`src/rtl/sobel_stream_v2.sv`:
```
// Streaming 3x3 Sobel edge stage: two line buffers, 4-stage pipeline, runtime threshold.
// Define SOBEL_FRAME_STATS_EN to add per-frame edge count outputs (frame_edge_count, frame_done).
module sobel_stream_v2 #(
  parameter int DATA_WIDTH = 8,
  parameter int WIDTH      = 200,
  parameter int HEIGHT     = 200,
  parameter int THRESHOLD  = 128
) (
  input  logic                  clk,
  input  logic                  reset_p,
  input  logic [DATA_WIDTH-1:0] pix_in,
  input  logic                  pix_in_valid,
  input  logic                  pix_in_hsync,
  input  logic                  pix_in_vsync,
  input  logic [DATA_WIDTH+2:0] thresh_in,
  input  logic                  thresh_load,
  output logic [DATA_WIDTH-1:0] sobel_mag,
  output logic                  sobel_edge,
  output logic                  sobel_valid,
  output logic                  sobel_hsync,
`ifdef SOBEL_FRAME_STATS_EN
  output logic                  sobel_vsync,
  output logic [$clog2(WIDTH*HEIGHT+1)-1:0] frame_edge_count,
  output logic                  frame_done
`else
  output logic                  sobel_vsync
`endif
);

  localparam int COL_W = (WIDTH > 1) ? $clog2(WIDTH) : 1;
  localparam int ROW_W = (HEIGHT > 1) ? $clog2(HEIGHT) : 1;
  localparam int SW    = DATA_WIDTH + 4;
  localparam int AW    = DATA_WIDTH + 2;
  localparam int TW    = DATA_WIDTH + 3;
  localparam logic [TW-1:0] MAG_MAX = TW'((1 << DATA_WIDTH) - 1);

  logic [COL_W-1:0]      col_q, col_d;
  logic [ROW_W-1:0]      row_q, row_d;
  logic [TW-1:0]         thresh_q;
  logic [DATA_WIDTH-1:0] lb1_mem [WIDTH];
  logic [DATA_WIDTH-1:0] lb2_mem [WIDTH];
  logic [DATA_WIDTH-1:0] lb1_rd, lb2_rd;
  logic [DATA_WIDTH-1:0] w_q [3][3];
  logic                  border_d, border1_q, border2_q, border3_q;
  logic signed [SW-1:0]  gx_d, gy_d, gx2_q, gy2_q;
  logic [AW-1:0]         ax_d, ay_d, ax3_q, ay3_q;
  logic [TW-1:0]         sum4;
  logic [DATA_WIDTH-1:0] mag_d, mag_q;
  logic                  edge_d, edge_q;
  logic [3:0]            vld_q, hs_q, vs_q;

  function automatic logic signed [SW-1:0] px(input logic [DATA_WIDTH-1:0] v);
    return $signed({4'b0000, v});
  endfunction

  always_comb begin
    col_d = col_q;
    row_d = row_q;
    if (!pix_in_vsync) begin
      col_d = '0;
      row_d = '0;
    end else if (pix_in_valid) begin
      if (col_q == COL_W'(WIDTH - 1)) begin
        col_d = '0;
        row_d = (row_q == ROW_W'(HEIGHT - 1)) ? '0 : row_q + ROW_W'(1);
      end else begin
        col_d = col_q + COL_W'(1);
      end
    end
  end

  // The window is incomplete until two full rows and two columns have arrived.
  assign border_d = !pix_in_vsync || (32'(row_q) < 32'd2) || (32'(col_q) < 32'd2);

  assign lb1_rd = lb1_mem[col_q];
  assign lb2_rd = lb2_mem[col_q];

  always_ff @(posedge clk) begin
    if (pix_in_valid) begin
      lb1_mem[col_q] <= pix_in;
      lb2_mem[col_q] <= lb1_rd;
    end
  end

  always_comb begin
    gx_d = (px(w_q[0][2]) + (px(w_q[1][2]) <<< 1) + px(w_q[2][2]))
         - (px(w_q[0][0]) + (px(w_q[1][0]) <<< 1) + px(w_q[2][0]));
    gy_d = (px(w_q[2][0]) + (px(w_q[2][1]) <<< 1) + px(w_q[2][2]))
         - (px(w_q[0][0]) + (px(w_q[0][1]) <<< 1) + px(w_q[0][2]));
    ax_d = AW'(gx2_q[SW-1] ? -gx2_q : gx2_q);
    ay_d = AW'(gy2_q[SW-1] ? -gy2_q : gy2_q);
    sum4 = TW'(ax3_q) + TW'(ay3_q);
    mag_d  = '0;
    edge_d = 1'b0;
    if (!border3_q) begin
      mag_d  = (sum4 > MAG_MAX) ? '1 : sum4[DATA_WIDTH-1:0];
      edge_d = (sum4 >= thresh_q);
    end
  end

  always_ff @(posedge clk or posedge reset_p) begin
    if (reset_p) begin
      col_q     <= '0;
      row_q     <= '0;
      thresh_q  <= TW'(THRESHOLD);
      border1_q <= 1'b1;
      border2_q <= 1'b1;
      border3_q <= 1'b1;
      gx2_q     <= '0;
      gy2_q     <= '0;
      ax3_q     <= '0;
      ay3_q     <= '0;
      mag_q     <= '0;
      edge_q    <= 1'b0;
      vld_q     <= '0;
      hs_q      <= '0;
      vs_q      <= '0;
      for (int i = 0; i < 3; i++)
        for (int j = 0; j < 3; j++)
          w_q[i][j] <= '0;
    end else begin
      col_q <= col_d;
      row_q <= row_d;
      if (thresh_load) thresh_q <= thresh_in;
      // Window and border flag only move on accepted pixels; later stages run freely.
      if (pix_in_valid) begin
        for (int i = 0; i < 3; i++) begin
          w_q[i][0] <= w_q[i][1];
          w_q[i][1] <= w_q[i][2];
        end
        w_q[0][2] <= lb2_rd;
        w_q[1][2] <= lb1_rd;
        w_q[2][2] <= pix_in;
        border1_q <= border_d;
      end
      gx2_q     <= gx_d;
      gy2_q     <= gy_d;
      border2_q <= border1_q;
      ax3_q     <= ax_d;
      ay3_q     <= ay_d;
      border3_q <= border2_q;
      mag_q     <= mag_d;
      edge_q    <= edge_d;
      vld_q     <= {vld_q[2:0], pix_in_valid};
      hs_q      <= {hs_q[2:0], pix_in_hsync};
      vs_q      <= {vs_q[2:0], pix_in_vsync};
    end
  end

  assign sobel_mag   = mag_q;
  assign sobel_edge  = edge_q;
  assign sobel_valid = vld_q[3];
  assign sobel_hsync = hs_q[3];
  assign sobel_vsync = vs_q[3];

`ifdef SOBEL_FRAME_STATS_EN
  localparam int CW = $clog2(WIDTH*HEIGHT+1);
  logic [CW-1:0] edge_cnt_q;
  logic          vs_prev_q;

  always_ff @(posedge clk or posedge reset_p) begin
    if (reset_p) begin
      edge_cnt_q       <= '0;
      vs_prev_q        <= 1'b0;
      frame_edge_count <= '0;
      frame_done       <= 1'b0;
    end else begin
      vs_prev_q  <= sobel_vsync;
      frame_done <= 1'b0;
      if (vs_prev_q && !sobel_vsync) begin
        frame_edge_count <= edge_cnt_q;
        frame_done       <= 1'b1;
        edge_cnt_q       <= '0;
      end else if (sobel_vsync && sobel_valid && sobel_edge) begin
        edge_cnt_q <= edge_cnt_q + CW'(1);
      end
    end
  end
`endif

endmodule

```
`config.mk`:
```
export PLATFORM = asap7
export DESIGN_NAME = sobel_stream_v2
export DESIGN_NICKNAME = d
export VERILOG_FILES = /design/src/rtl/sobel_stream_v2.sv
export SDC_FILE = /design/constraint.sdc
export NUM_CORES = 2
export LEC_CHECK = 0
export ABC_AREA = 1
export BUFFER_PORTS_ARGS = -buffer_cell BUFx2_ASAP7_75t_R
export CORE_MARGIN = 2
export CORE_UTILIZATION = 65
export CORNER = BC
export CTS_BUF_LIST = BUFx4_ASAP7_75t_R BUFx8_ASAP7_75t_R
export DETAILED_ROUTE_END_ITERATION = 7
export GPL_ROUTABILITY_DRIVEN = 0
export PLACE_DENSITY = 0.84
export SYNTH_ARGS = -nofsm -noshare
export SYNTH_HDL_FRONTEND = slang
export SYNTH_SLANG_ARGS = --single-unit
```
`constraint.sdc`:
```
# times in ps, capacitances in fF
create_clock -name clk -period 595 [get_ports clk]
set_input_delay 29.75 -clock clk [delete_from_list [all_inputs] [get_ports clk]]
set_output_delay 29.75 -clock clk [all_outputs]
set_load 5 [all_outputs]
```
==> flow_summary.ini <==
[synth]
syn_avg_cell_area_um2 = 0.132
seq_area_frac_synth_pct = 44.0
synth_cells = 17114
synth_seq_cells = 3363
synth_cell_types = 41
synthesis.area_um2 = 2260
synth_comb_area_leader = compound AO/OA/AOI/OAI gates
synth-simple-area-share_pct = 16.3
netlist.top_cell.by_area = DFFHQNx1
synth_ff_type = DFFHQNx1
synth-xor-area-share_pct = 0.432
synthArstFlopShare_pct = 4.85
synth_top_area_share_pct = 41.2
ys_top_cells_by_area = DFFHQNx1 41%, NOR2x1 14%, AOI21x1 9.2%
synthAdderAreaFrac_pct = 0.615
yosysWarnings = 1
synth_commonest_cells = 3561 x NOR2x1, 3200 x DFFHQNx1, 1863 x INVx1, 1811 x AO21x1, 1794 x AOI21x1
synth-compound-area-share_pct = 29.8
yosysMostFrequentCell = NOR2x1

[routing]
via_per_inst = 8.45
wl_per_cell_um = 2.99
wl_m3_um = 25400
vias = 149166
first_pass_iters = 4
drc = 0
dr_wl_m4_um = 8700
drt-initial-drc-count = 3018
wl_m2_um = 17300
ant_nets = 0
wirelength_um = 52700

[pwr]
intPower_mw = 14.5
power_frac_clock_pct = 36.2
switchingPower_mw = 5.57
p_seq_share_pct = 44.6
power_mw = 20.1
p_comb_share_pct = 19.3
powerDensity_nw_per_um2 = 8590
sw_frac_of_total_pct = 27.8
p_leak_nw = 1450
ir_worst_vdd_v = 0.00920

[sta]
finalCritPeriodShare_pct = 92.0
maxSlewHeadroom_pct = -8.99
rsz0062_at_grt = false
drv_slew = 47
timing.fmax_mhz = 1830
skew_ps = 11.7
tightest_slew_ps = 349
hold_viol = 0
fin_crit_ps = 547
finalSetupViolCount = 0
fin_tns_setup_ps = 0

[clocking]
cts_max_level = 5
clkLatencyLatePin_ps = 109
numCtsBuffers = 373
post_cts_resized = 0
cts_tree = built
cts_root_buf = BUFx8
postCtsSetupRepairBufs = 0
cts_max_path_buffers = 4
cts_num_sinks = 3363
cts_hold_buf = 160
clk_pin_slew_worst_paths_ps = 13

[worst_hold_path]
worst_hold_path_type = input port to register

[finish]
multi_input_area_um2 = 1070
drive_above_1_share_pct = 12.9
antenna_cells = 0
utilization_pct = 67.6
area_growth_pct = 3.09
finalNetCount = 16790
seq_area_um2 = 995
fillers = 16759

[floorplanning]
die_h_um = 63.0
core_area_um2 = 3450
die_w_um = 63.0
ios = 37
start_util_pct = 65.6
rows = 217
die-area_um2 = 3970

[status]
violations = max-slew violations
outcome = finished with violations

[setup_path]
arrival_ps = 633
crit_path_end_kind = register
critPathRequiredTime_ps = 681
crit_fanout = 89
critPathLaunchType = register
worstSetupPathType = register to register

[placed_design]
portBuffers = 36
hpwl_um = 33200

[grt]
grt_pass1_wl_um = 77100
grt_use_total_pct = 15.4
grt-ovfl-total = 0
grt_pass1_vias = 129611
grt_max_degree = 114

[flow_run]
cap_violations = 0
## per-stage QoR
step	setup slack, ps	hold slack, ps	instance area (um2)	instances
floorplan	139	19.8	2270	17276
global placement	77.6	30.9	2220	16818
detailed placement	74.8	31.0	2220	16818
CTS	71.3	0.127	2330	17643
global route	45.7	10.8	2330	17643
finish	47.7	15.8	2330	17643
## power groups by stage
stage | Clock (mW) | Combinational [mW] | Sequential [mW]
after global placement | 0 | 3.77 | 9.21
after CTS | 7.21 | 3.83 | 8.94
after detailed placement | 0 | 3.80 | 9.21
after global routing | 7.49 | 3.99 | 8.94
final | 7.25 | 3.86 | 8.94
after floorplan | 0 | 3.39 | 9.19
## placed cells by master (no fill, tap or decap), types with 368 or more instances in the layout
master	count
OAI22x1	579
AO21x1	1811
OAI21x1	368
DFFHQNx1	3200
AOI21x1	1794
BUFx8	458
INVx1	1861
OA21x2	417
AO22x1	703
NOR2x1	3550
## area by class of cell
cell class	instances	share of cell area (%)
tie	163	0.306
multi-input combinational	10288	45.8
clock buffer	621	4.15
tap	653	0.816
clock inverter	44	0.207
inverter	1867	3.51
timing repair buffer	644	2.59
sequential	3363	42.6
## cells by family after synthesis
| family | after synthesis |
|---|---|
| AO/OA/AOI/OAI | 5978 |
| XOR/XNOR | 61 |
| adder cells (fa/ha/maj) | 70 |
| buffers and inverters | 3462 |
| flip-flops | 3363 |
| other | 1 |
| AND/OR/NAND/NOR | 4179 |
## state kept, by name (all words and copies together), names as in the netlist, 9 cells and up
name	count
ax3_q	10
ay3_q	9
gx2_q	10
gy2_q	11
lb1_mem	1600
lb2_mem	1600
thresh_q	11
w_q	72
## worst paths after layout
check / from / endpoint / slack [ps] / depth (start not counted)
max: col_q[0] / lb2_mem[57][0] / 48 / 13
max in group asynchronous: reset_p / border1_q / 393 / 10
min reg2reg: hs_q[2] / hs_q[3] / 28 / 1
max reg2reg: col_q[0] / lb2_mem[57][0] / 48 / 13
min in group asynchronous: reset_p / w_q[42] / 30 / 9
min: pix_in[0] / lb1_mem[45][0] / 16 / 4
## layer usage
layer / share of wire (%) / GRT usage, % / up-vias
M1: - / - / 54926
M2: 33 / 36.1 / 82004
M3: 48 / 31.5 / 11285
M4: 17 / 4.88 / 929
M5: 2.5 / 2.50 / 20
M6: 0.063 / 0.0322 / 2
M7: 0.034 / 0.0456 / -
## worst max-delay path, cell delays in order (launching register included)
cell         delay, ps
DFFASRHQNx1         76
INVx3               25
NAND2x2             41
BUFx3               39
BUFx3               30
OAI22x1             16
OA21x2              19
NOR2x1              13
AOI21x1             21
NOR2x1              14
NAND2x1             14
AOI211x1            44
BUFx24              43
AOI21x1             26
Power figures use the tool's default switching activity.
